### config.mk
export PLATFORM = ihp-sg13g2
export DESIGN_NAME = stack_unit
export DESIGN_NICKNAME = d
export VERILOG_FILES = /design/src/rtl/stack_unit.sv
export SDC_FILE = /design/constraint.sdc
export NUM_CORES = 1
export LEC_CHECK = 0
export BUFFER_PORTS_ARGS = -buffer_cell sg13g2_buf_2
export CAP_MARGIN = 20
export CORE_MARGIN = 20
export CORE_UTILIZATION = 30
export DETAILED_ROUTE_END_ITERATION = 8
export SLEW_MARGIN = 10
export SYNTH_ARGS = -nofsm -noshare
export SYNTH_HDL_FRONTEND = slang
export SYNTH_SLANG_ARGS = --single-unit
### constraint.sdc
create_clock -name clk -period 1.2 [get_ports clk]
set_input_delay 0.06 -clock clk [delete_from_list [all_inputs] [get_ports clk]]
set_output_delay 0.06 -clock clk [all_outputs]
set_load 0.005 [all_outputs]
### src/rtl/stack_unit.sv
// Operand stack: DEPTH x WIDTH register array with a registered read port and full/empty status.
// Optional macro STACK_ERR_STICKY_EN makes ovf/udf sticky and freezes the stack while either is set.
module stack_unit #(
  parameter int WIDTH = 8,
  parameter int DEPTH = 16,
  localparam int SPW = $clog2(DEPTH + 1),
  localparam int IW  = $clog2(DEPTH)
) (
  input  logic             clk,
  input  logic             rst,
  input  logic             push,
  input  logic             pop,
  input  logic             tos,
  input  logic [WIDTH-1:0] din,
  output logic [WIDTH-1:0] dout,
  output logic [SPW-1:0]   count,
  output logic             empty,
  output logic             full,
  output logic             ovf,
  output logic             udf
);

  logic [WIDTH-1:0] mem_q [DEPTH];
  logic [SPW-1:0]   sp_q, sp_d;
  logic [WIDTH-1:0] dout_q, dout_d;
  logic             ovf_q, ovf_d;
  logic             udf_q, udf_d;
  logic             wr_en;
  logic [IW-1:0]    wr_idx;
  logic [IW-1:0]    top_idx;
  logic             is_empty, is_full;
  logic             frozen;

  assign is_empty = (sp_q == '0);
  assign is_full  = (sp_q == SPW'(DEPTH));
  assign top_idx  = IW'(sp_q - SPW'(1));

`ifdef STACK_ERR_STICKY_EN
  assign frozen = ovf_q | udf_q;
`else
  assign frozen = 1'b0;
`endif

  always_comb begin
    sp_d   = sp_q;
    dout_d = dout_q;
    wr_en  = 1'b0;
    wr_idx = IW'(sp_q);
`ifdef STACK_ERR_STICKY_EN
    ovf_d  = ovf_q;
    udf_d  = udf_q;
`else
    ovf_d  = 1'b0;
    udf_d  = 1'b0;
`endif
    if (!frozen) begin
      if (push && pop) begin
        if (is_empty) begin
          // Pop half is rejected, but the push still lands in slot 0.
          wr_en  = 1'b1;
          wr_idx = '0;
          sp_d   = SPW'(1);
          udf_d  = 1'b1;
        end else begin
          dout_d = mem_q[top_idx];
          wr_en  = 1'b1;
          wr_idx = top_idx;
        end
      end else if (push) begin
        if (is_full) begin
          ovf_d = 1'b1;
        end else begin
          wr_en = 1'b1;
          sp_d  = sp_q + SPW'(1);
        end
      end else if (pop || tos) begin
        if (is_empty) begin
          udf_d = 1'b1;
        end else begin
          dout_d = mem_q[top_idx];
          if (pop) sp_d = sp_q - SPW'(1);
        end
      end
    end
  end

  always_ff @(posedge clk or posedge rst) begin
    if (rst) begin
      sp_q   <= '0;
      dout_q <= '0;
      ovf_q  <= 1'b0;
      udf_q  <= 1'b0;
    end else begin
      sp_q   <= sp_d;
      dout_q <= dout_d;
      ovf_q  <= ovf_d;
      udf_q  <= udf_d;
    end
  end

  // Storage is not reset; a command sampled while rst is high is dropped.
  always_ff @(posedge clk) begin
    if (wr_en && !rst) mem_q[wr_idx] <= din;
  end

  assign dout  = dout_q;
  assign count = sp_q;
  assign empty = is_empty;
  assign full  = is_full;
  assign ovf   = ovf_q;
  assign udf   = udf_q;

endmodule
# == Word level (Yosys, flattened, before mapping) ==
# Memories as Yosys holds them, arrays and structs flattened.
# Cells that the tools add are included.
# classes
addsub,2
n_eq_ne,5
n_mux,25
reduce_logical,10
# ops
operator,n
two-way mux 5 bit,7
two-way mux 8 bit,4
two-way mux 1 bit,12
two-way mux 4 bit,2
"!= test 3 x 2 -> 1 bit, second input constant",2
nonzero test 3 bit,2
"adder 5 x 1 -> 5 bit, second input constant",1
"equality test 5 bit, second input constant",1
logical NOT 5 bit,1
AND reduction 5 bit,1
"subtractor 5 x 1 -> 5 bit, second input constant",1
logical AND 1 bit,2
"!= test 2 x 1 -> 1 bit, second input constant",1
"!= test 2 bit, second input constant",1
AND reduction 2 bit,1
nonzero test 2 bit,1
logical NOT 1 bit,1
logical OR 1 bit,1
# totals
regBits,15
mem_bits_rw,128
input_bits,13
output_inout_bits,17
word_cells,47
n_memories,1
# mem_list
memory,depth,width,rd,rd_ports_with_merged_regs,write_ports,line,source
mem_q,16,8,1,0,1,23,logic [WIDTH-1:0] mem_q [DEPTH];

# == Logic depth before layout (Yosys ltp) ==
# Gate-level depths: netlist (run 1).
# depth
word_depth,7
mapped_depth,9
ltp_nobuf,6

# == Worst setup path after synthesis (run 1) ==
# Ideal clock, no wire load.
# synth_timing
path_type,reg-to-reg
startpoint,"register sp_q[3], in the netlist count[3]"
endpoint,memory mem_q[13][0]
setup_ns,0.122
t_arrival_ns,1.217
t_required_ns,1.078
setup_slack_ns,-0.139
path_stages_with_launch,9
n_path_buf,2
period_less_slack_ns,1.339
cell_sequence,dfrbpq_1 buf_16 nor4_2 nand2_2 a21oi_2 nand2b_1 nand2b_1 buf_8 mux2_1
# synth_via
elab_chain_cells,7
elab_cells_between_ends,11
classes_between,add/sub (1); eq/ne (1); mux (7); reduce/logical (2)
# synth_lines
element,line,source
start: declaration,24,"logic [SPW-1:0] sp_q, sp_d;"
start signal: assignment,94,sp_q <= sp_d;
equality test 5 bit,35,assign is_full = (sp_q == SPW'(DEPTH));
two-way mux 1 bit,70,if (is_full) begin
two-way mux 1 bit,69,end else if (push) begin
two-way mux 1 bit,57,if (push && pop) begin
logical AND 1 bit,103,if (wr_en && !rst) mem_q[wr_idx] <= din;
two-way mux 1 bit,103,
two-way mux 1 bit (not written as such),103,
end: declaration,23,
# Parallel ways exist; a longest one is shown, timed or not.

# == Worst setup path after layout (run 1) ==
# layout_timing
startpoint,"register sp_q[3], in the netlist count[3]"
endpoint,memory mem_q[8][7]
# The elaborated chain is that of the path after synthesis.

==> metrics.txt, run 1 <==
core area approximately 0.042 mm2; Final #Nets between 900 and 1,000; Final Hold Fails 0; final design area excluding fillers between 0.015 and 0.02 mm2; fin. max-slew vios 0; antenna cells 0; Synth area leader dfrbpq_1; Metal3 wire len ~12,000 um; R2R Setup Slk -0.12 ns; Starting DRT DRC Count between 200 and 250; clk sinks 143; RSZ-0062 raised after global routing true; H-tree depth 5; WP data arrival ~1.6 ns; Crit-path slowest cell a221oi_1; cell family with most CP delay simple AND/OR/NAND/NOR gates; fraction of layout cells with a size suffix above 1 22.7%; Metal4 wire length ~1100 um; clock buffer count from CTS between 40 and 50; Initial Utilization a little over 30%; worst vdd ir ~0.008 V; CTS tree built; critical path, cell by cell nor2_2, mux2_1, a221oi_1, and2_2, nand2b_2, buf_8, mux2_1; PD cells 1260 mW/mm2; HPWL Detailed 20,300 um; Inst Count DP ~870; top-area cell type share of the netlist area between 50 and 60%; sequential area share after synthesis a little over half; Worst path most repeated cell mux2_1; post-route ant nets 0; placed instance area between 0.01 and 0.015 mm2; Avg Cell Area, Syn 20.3 um2; drt total wl about 28,000 um; I/O Pins 30; critical path's largest stage delay approximately 0.22 ns; worst path bufs/invs 1; max-fanout violation count 1; num tapcells 0; Hold Crit Class in2reg; non-filler cells in the finished layout approximately 970; largest cells by area after synthesis dfrbpq_1 (54%), mux2_1 (19%), a21oi_1 (3.0%); register bit count reported by yosys between 100 and 150; top_reg_cell synth dfrbpq_1; first-pass GRT wire length roughly 42,000 um; period utilization 110%; Syn-to-layout area delta 34.1%; antenna violations before repair 0; Max Freq 756 MHz; WP data required around 1.4 ns; violated checks max-fanout violations, negative setup slack; most frequent cell after synthesis dfrbpq_1; row count 54; Syn Inst Count 638; kind of critical path reg2reg; pin count of the biggest net entering global routing 17; routability-driven placement congestion ratio between 0.4 and 0.5; final worst slack -0.123 ns; top cells by count, synth dfrbpq_1 (143), mux2_1 (133), a21oi_1 (43); Die Height around 250 um; TritonRoute pass-1 iters 4; Metal2 WL 14,000 um; Port Buffer Count 29; Setup violations, final 140; clock latency on the worst-skew pair ~0.37 ns; maxcap violations 0; peak fanout along the critical path 8; Cell Area, Synth between 0.01 and 0.015 mm2; Max Root-Sink Buffers 3; Power, Total ~22 mW; Fillers between 2,000 and 3,000; CP Launch Type flip-flop; DRC Markers 0; Lkg Pwr about 1700 nW; Tightest Pin Transition a little under 0.3 ns; gr usage total under 10%; Clock Tree Root buf_8; WL/cell ~29 um; grt total ovfl 0; status complete, but fails checks; Avg Vias per Cell approximately 5.7; clock-pin transition on the worst setup and hold timing paths 0.03 ns; Post-Place Worst Slack -0.223 ns; die area approximately 0.06 mm2; die width around 250 um; vias in the first global route 5,906; Synth cell types 35; Vias 5,552; Setup crit end kind flip-flop; Rel. slew slack a little under 90%; final setup skew just over 0.01 ns; Tmin final 1.32 ns; warnings from Yosys 1
==> worst min-delay path, delay by kind of cell <==
family / cells / cell delay [ns]
and+or+nand+nor: 2 / 0.12
AOI/OAI and AO/OA: 2 / 0.09
buffers and inverters: 1 / 0.11
==> area by class of cell <==
type | instances | area [um2] | share of cell area [%]
Timing Repair Buffer | 202 | 2360 | 13.6
Clock buffer | 49 | 1500 | 8.66
Multi-Input combinational cell | 402 | 5320 | 30.7
Tie cell | 128 | 929 | 5.35
Clock inverter | 15 | 81.6 | 0.470
Inverter | 27 | 156 | 0.899
Sequential cell | 143 | 7010 | 40.4
==> power breakdown <==
part           total, mW  switching, mW  internal (mW)
clock network       5.71           1.73           3.98
logic               6.18           2.80           3.38
registers           9.92          0.710           9.21
total               21.8           5.24           16.6
==> cells in the final DEF (no fill, tap or decap), drive strengths merged, types with 2 or more instances in the layout <==
cell type / Yosys / routed
buf: 65 / 245
dfrbpq: 143 / 143
mux2: 133 / 133
tiehi: 1 / 128
a21oi: 45 / 45
inv: 27 / 42
nand2: 32 / 32
o21ai: 31 / 31
a22oi: 29 / 29
nand2b: 25 / 25
nor2: 24 / 24
and2: 17 / 17
a221oi: 15 / 15
a21o: 15 / 15
nor3: 10 / 10
nor2b: 8 / 8
dlygate4sd3: 0 / 6
or2: 3 / 3
nor4: 3 / 3
mux4: 3 / 3
nand3: 3 / 3
or3: 2 / 2
nand3b: 2 / 2
==> per-layer routing <==
metal   track usage [%]  share of wire, %
Metal3             9.98                45
Metal2             14.6                51
Metal4           0.0356               4.1
Metal5                0                 0
==> through the flow <==
stage | setup TNS (ns) | util, % | hold WS (ns)
floorplan | -8.59 | - | 0.215
CTS | -5.15 | 40.1 | 0.0564
global placement | -15.15 | 35.1 | 0.286
global route | -20.82 | 41.0 | 0.0497
detailed placement | -15.95 | 35.1 | 0.285
finish | -9.83 | 41.0 | 0.0739
==> path summary, 6_finish.rpt <==
| path | cells past startpoint | end | start |
|---|---|---|---|
| setup / recovery | 7 | mem_q[8][7] | count[3] |
| hold reg to reg | 1 | mem_q[4][2] | mem_q[4][2] |
| setup reg to reg | 7 | mem_q[8][7] | count[3] |
| min in group asynchronous | 3 | count[1] | rst |
| max in group asynchronous | 4 | dout[3] | rst |
| hold / removal | 5 | count[4] | pop |
==> registers in the layout (all words and copies together), names as in the netlist <==
name   count
count      5
udf        1
dout       8
mem_q    128
ovf        1
==> cell families (layout without fill, tap and decap cells) <==
kind of cell,Yosys count,after routing,share of synthesized area (%)
AOI/OAI and AO/OA,135,135,11.0
buffers and inverters,92,293,6.38
and+or+nand+nor,131,131,8.93
other,1,128,0.0561
muxes,136,136,19.5
DFF,143,143,54.1
==> timing repair <==
item / 4_1_cts / 5_1_grt
hold buffers: 6 / 0
pin swaps: 16 / 38
endpoints found under the hold margin: 11 / 0
gates resized for setup: 58 / 49
setup buffers: 16 / 12
setup endpoints to repair: 142 / 142
No activity file was read; power rests on OpenSTA's default activity.
==> run 2: changes to the inputs <==
==> constraint.sdc (replaced) <==
create_clock -name clk -period 1.6 [get_ports clk]
set_input_delay 0.08 -clock clk [delete_from_list [all_inputs] [get_ports clk]]
set_output_delay 0.08 -clock clk [all_outputs]
set_load 0.005 [all_outputs]
==> run 2 against run 1 <==
Compared with the run above: the flow finishes with violations (max-fanout violations); sequential power is 25% lower; register-to-register slack better by 0.19 ns; clock skew is 0.0029 ns higher; sequential share of layout area is 3.8 points higher; flip-flop and latch count stayed put; combinational power is 41% lower; via count is 5.3% lower; critical endpoint is now dout[3]; largest cell class unchanged.
==> metrics.txt, run 2 (synthesized netlist as in run 1, its figures left out) <==
Tightest Pin Transition 0.265 ns (-0.0303 ns); R2R depth 9 (+2); WL/cell 30.1 um (+5.4%); CTS tree built; antenna cells 0 (unchanged); Avg Vias per Cell 5.98 (+4.0%); total internal power 11.7 mW (-29%); Setup violations, final 0 (-100%); Setup crit end kind flip-flop; peak fanout along the critical path 8 (unchanged); violated checks max-fanout violations; HPWL Detailed 19,400 um (-4.3%); gr usage total 5.79% (-0.25 points); Hold Crit Start push; final worst slack 0.0680 ns (+0.191 ns); grt total ovfl 0 (unchanged); Sw Ratio 24.0% (-0.045 points); status complete, but fails checks; num tapcells 0 (unchanged); pin count of the biggest net entering global routing 17 (unchanged); routability-driven placement congestion ratio 0.490 (+2.3%); Reg area 0.00701 mm2 (about the same); first-pass GRT wire length 39,800 um (-4.6%); Die Height 248 um (unchanged); worst r2r dst dout[3]; Post-Place Worst Slack 0.0954 ns (+0.319 ns); die width 248 um (unchanged); kind of critical path reg2reg; clk sinks 143 (unchanged); Gate power share 23.8% (-4.5 points); DRC Markers 0 (unchanged); clock buffer count from CTS 49 (unchanged); R2R Setup Slk 0.07 ns (+0.19 ns); Rel. slew slack 89.4% (+1.2 points); Multi-input gate area 0.00513 mm2 (-3.6%); worst vdd ir 0.0199 V (+150%); RSZ-0062 raised after global routing true; final setup skew 0.0132 ns (+0.00293 ns); worst hold path depth 4 (-1); Fillers 2,616 (+3.4%); WP data required 1.84 ns (+0.40 ns); Inst Count DP 809 (-6.8%); Lkg Pwr 1750 nW (+3.7%); WP data arrival 1.78 ns (+0.21 ns); TritonRoute pass-1 iters 4 (unchanged); clock-pin transition on the worst setup and hold timing paths 0.03 ns (about the same); Clock Tree Root buf_8; fin. max-slew vios 0 (unchanged); Reg with most FFs mem_q; Max Root-Sink Buffers 3 (unchanged); Starting DRT DRC Count 186 (-24%); H-tree depth 5 (unchanged); Clock power frac 27.9% (+1.7 points); drt total wl 26,500 um (-4.0%); vias in the first global route 5,595 (-5.3%); period utilization 95.7% (-14 points); core area 0.0423 mm2 (unchanged); leading cell type in the layout, fill and taps excluded dfrbpq_1; die area 0.0614 mm2 (unchanged); Max Freq 653 MHz (-14%); PD cells 972 mW/mm2 (-23%); sequential power share 48.2% (+2.7 points); Syn-to-layout area delta 22.5%; post-route ant nets 0 (unchanged); Initial Utilization 30.6% (unchanged); max FFs per register 128 (unchanged); commonest cells after routing, fill and taps aside dfrbpq_1 (143), mux2_1 (133), tiehi (128); Tmin final 1.53 ns (+0.209 ns); CP Launch Type flip-flop; maxcap violations 0 (unchanged); Hold Crit Class in2reg; Vias 5,260 (-5.3%); FF-to-FF Start count[1]; Worst Hold End count[4]; switching pwr 3.69 mW (-30%); I/O Pins 30 (unchanged); Final Hold Fails 0 (unchanged); max-fanout violation count 1 (unchanged); fraction of layout cells with a size suffix above 1 13.0% (-9.7 points); non-filler cells in the finished layout 880 (-8.9%); antenna violations before repair 0 (unchanged); row count 54 (unchanged); Port Buffer Count 29 (unchanged); Final #Nets 880 (-8.9%); clock latency on the worst-skew pair 0.37 ns (about the same)
-- run 2: worst max-delay path by stage --
stage,start,end,slack [ns],cells after the start
after floorplan,count[3],mem_q[13][0],0.26,8
after global placement,count[2],dout[6],0.09,7
after detailed placement,count[2],mem_q[5][2],0.1,6
after CTS,count[1],full,0.03,6
after global routing,count[1],dout[6],-0.05,8
final,count[1],dout[3],0.07,9
-- run 2: metal layers --
layer / GRT usage, % / up-vias / wire [um]
Metal5: 0 / - / 3
Metal4: 0.149 / 2 / 710
Metal3: 9.65 / 119 / 12100
Metal2: 13.8 / 2444 / 13700
Metal1: - / 2695 / -
-- run 2: metrics by stage --
stage	area, um2	utilization, %	total power [mW]	hold WS (ns)	TNS [ns]
after global placement	14100	33.4	11.0	0.299	0
after global routing	15900	37.5	16.1	0.0461	-0.124
final	15900	37.5	15.4	0.0425	0
after floorplan	13900	-	9.90	0.235	0
after CTS	15800	37.4	15.4	0.00786	0
after detailed placement	14100	33.4	11.1	0.303	0
-- run 2: what timing repair did --
item / CTS / global route
hold endpoints to repair: 11 / 0
setup endpoints to repair: 1 / 20
resized for setup: 1 / 8
hold buffers: 5 / 0
setup buffers: 2 / 0
-- run 2: layout make-up --
| class | count | area share [%] |
|---|---|---|
| Inverter | 27 | 0.927 |
| Tie cell | 128 | 5.86 |
| Timing Repair Buffer | 116 | 6.66 |
| Clock inverter | 15 | 0.515 |
| Clock buffer | 49 | 9.49 |
| Multi-Input combinational cell | 402 | 32.4 |
| Sequential cell | 143 | 44.2 |
-- run 2: power groups by stage --
stage               Clock [mW]  Sequential (mW)  Combinational (mW)
floorplan                    0             7.26                2.63
global placement             0             7.46                3.56
detailed placement           0             7.48                3.59
CTS                       4.33             7.45                3.65
global route              4.50             7.56                4.02
finish                    4.30             7.43                3.67
-- run 2: worst max-delay path, cell delays in order (launching register included) --
cell	delay [ns]
dfrbpq_1	0.23
buf_1	0.16
nor4_2	0.18
buf_4	0.16
buf_1	0.08
a21o_1	0.19
buf_2	0.16
buf_1	0.10
a22oi_1	0.08
nand2b_1	0.05
==> run 3: changes to the inputs <==
--- a/config.mk
+++ b/config.mk
@@ -7,6 +7,7 @@
 export LEC_CHECK = 0
 export BUFFER_PORTS_ARGS = -buffer_cell sg13g2_buf_2
 export CAP_MARGIN = 20
+export CORE_ASPECT_RATIO = 0.75
 export CORE_MARGIN = 20
 export CORE_UTILIZATION = 30
 export DETAILED_ROUTE_END_ITERATION = 8
==> run 3 against run 2 <==
Compared with the run above: the run still ends with max-fanout violations unresolved; core utilization up 0.66 points; global-route usage about the same; final cell count up 0.23%; die area up 0.28%; setup slack better by 0.033 ns; worst hold slack worse by 0.016 ns; critical path type unchanged.
==> metrics.txt, run 3 (synthesized netlist as in run 1, its figures left out) <==
status complete, but fails checks; violated checks max-fanout violations; final setup skew 0.00735 ns (-0.00581 ns); sequential power share 48.6% (+0.4 points); gr usage total 5.76% (-0.027 points); Syn-to-layout area delta 22.6%; WL/cell 30.3 um (+0.79%); clock-pin transition on the worst setup and hold timing paths 0.03 ns (about the same); Lkg Pwr 1710 nW (-2.3%); Max Root-Sink Buffers 3 (unchanged); CP Launch Type flip-flop; num tapcells 0 (unchanged); switching pwr 3.67 mW (-0.63%); Hold Crit Class in2async; Starting DRT DRC Count 236 (+27%); grt total ovfl 0 (unchanged); routability-driven placement congestion ratio 0.483 (-1.6%); placed instance area 0.0141 mm2 (-0.15%); PD cells 968 mW/mm2 (-0.43%); WP data arrival 1.73 ns (-0.05 ns); worst vdd ir 0.00771 V (-61%); final core utilization 38.1% (+0.66 points); peak fanout along the critical path 8 (unchanged); Inst Count DP 809 (unchanged); Setup violations, final 0 (unchanged); Clock power frac 27.9% (about the same); WP data required 1.83 ns (about the same); critical path's largest stage delay 0.22 ns (about the same); Avg Vias per Cell 5.86 (-2.0%); clock buffer count from CTS 49 (unchanged); row count 46 (-15%); Reg with most FFs mem_q; kind of critical path reg2reg; Post-Place Worst Slack 0.00364 ns (-0.0917 ns); antenna violations before repair 0 (unchanged); Clock Tree Root buf_8; final design area excluding fillers 0.0159 mm2 (+0.14%); die area 0.0615 mm2 (+0.28%); Metal4 wire length 513 um (-28%); max-fanout violation count 1 (unchanged); Tightest Pin Transition 0.285 ns (+0.0206 ns); pin count of the biggest net entering global routing 17 (unchanged); setup TNS 0 ns (unchanged); period utilization 93.7% (-2.0 points); Metal3 wire len 14,000 um (+16%); post-route ant nets 0 (unchanged); commonest cells after routing, fill and taps aside dfrbpq_1 (143), mux2_1 (133), tiehi (128); Vias 5,166 (-1.8%); leading cell type in the layout, fill and taps excluded dfrbpq_1; Die Height 220 um (-11%); Max Freq 667 MHz (+2.2%); Crit-path slowest cell buf_1; maxcap violations 0 (unchanged); worst hold slack 0.0261 ns (-0.0164 ns); R2R Setup Slk 0.10 ns (+0.03 ns); critical path, cell by cell buf_1, buf_1, buf_1, a21o_1, o21ai_1, a221oi_1, o21ai_1, o21ai_1; DRC Markers 0 (unchanged); first-pass GRT wire length 40,100 um (+0.58%); non-filler cells in the finished layout 882 (+0.23%); max FFs per register 128 (unchanged); Initial Utilization 31.1% (+0.50 points); drt total wl 26,800 um (+1.0%); I/O Pins 30 (unchanged); Final #Nets 882 (+0.23%); total internal power 11.7 mW (-0.19%); TritonRoute pass-1 iters 4 (unchanged); cell family with most CP delay buffers and inverters; Rel. slew slack 88.6% (-0.82 points); worst path bufs/invs 3 (-2); fraction of layout cells with a size suffix above 1 13.5% (+0.54 points); antenna cells 0 (unchanged); CTS tree built; H-tree depth 5 (unchanged); final worst slack 0.101 ns (+0.0327 ns); Final Hold Fails 0 (unchanged); Power, Total 15.4 mW (-0.29%); clk sinks 143 (unchanged); Sw Ratio 23.9% (-0.081 points); core area 0.0416 mm2 (-1.6%); Gate power share 23.5% (-0.3 points); Setup crit end kind flip-flop; Port Buffer Count 29 (unchanged); vias in the first global route 5,602 (+0.13%); clock latency on the worst-skew pair 0.37 ns (about the same); die width 280 um (+13%); fin. max-slew vios 0 (unchanged); Tmin final 1.50 ns (-0.0327 ns); Metal2 WL 12,300 um (-10%); HPWL Detailed 19,900 um (+2.6%)
-- run 3: cell types whose count changed in the layout (fill, tap and decap cells not counted), sizes merged --
cell         previous run  this run
dlygate4sd3             5         7
-- run 3: layer usage --
metal	global-route usage, %	vias to the layer above	part of all wire (%)
Metal2	11.9	2374	46
Metal5	0	-	0
Metal1	-	2703	-
Metal4	0.0140	0	1.9
Metal3	11.1	89	52
-- run 3: what timing repair did --
| action | CTS | global route |
|---|---|---|
| cloned | 0 | 0 |
| gates resized for setup | 1 | 12 |
| endpoints found under the hold margin | 17 | 0 |
| hold buffers | 7 | 0 |
| endpoints found under the setup margin | 1 | 30 |
| setup buffers | 0 | 2 |
| pin swaps | 0 | 0 |
-- run 3: area by class of cell --
type	count	area [um2]
fill	2554	25800
tie	128	929
multi-input combinational	402	5130
sequential	143	7010
inverter	27	149
clock buffer	49	1500
timing repair buffer	118	1080
clock inverter	15	81.6
-- run 3: power by group through the flow --
stage | sequential, mW | combinational [mW] | clock, mW
finish | 7.46 | 3.62 | 4.29
CTS | 7.47 | 3.58 | 4.31
global route | 7.58 | 3.96 | 4.47
global placement | 7.49 | 3.51 | 0
floorplan | 7.26 | 2.63 | 0
detailed placement | 7.51 | 3.54 | 0
-- run 3: path summary, 6_finish.rpt --
path                              from           to  depth (start not counted)
setup / recovery              count[2]      dout[0]                          8
hold / removal                     rst     count[3]                          2
setup reg to reg              count[2]      dout[0]                          8
hold reg to reg            mem_q[7][4]  mem_q[7][4]                          1
max in group asynchronous          rst      dout[0]                          3
min in group clk                  push     count[4]                          4
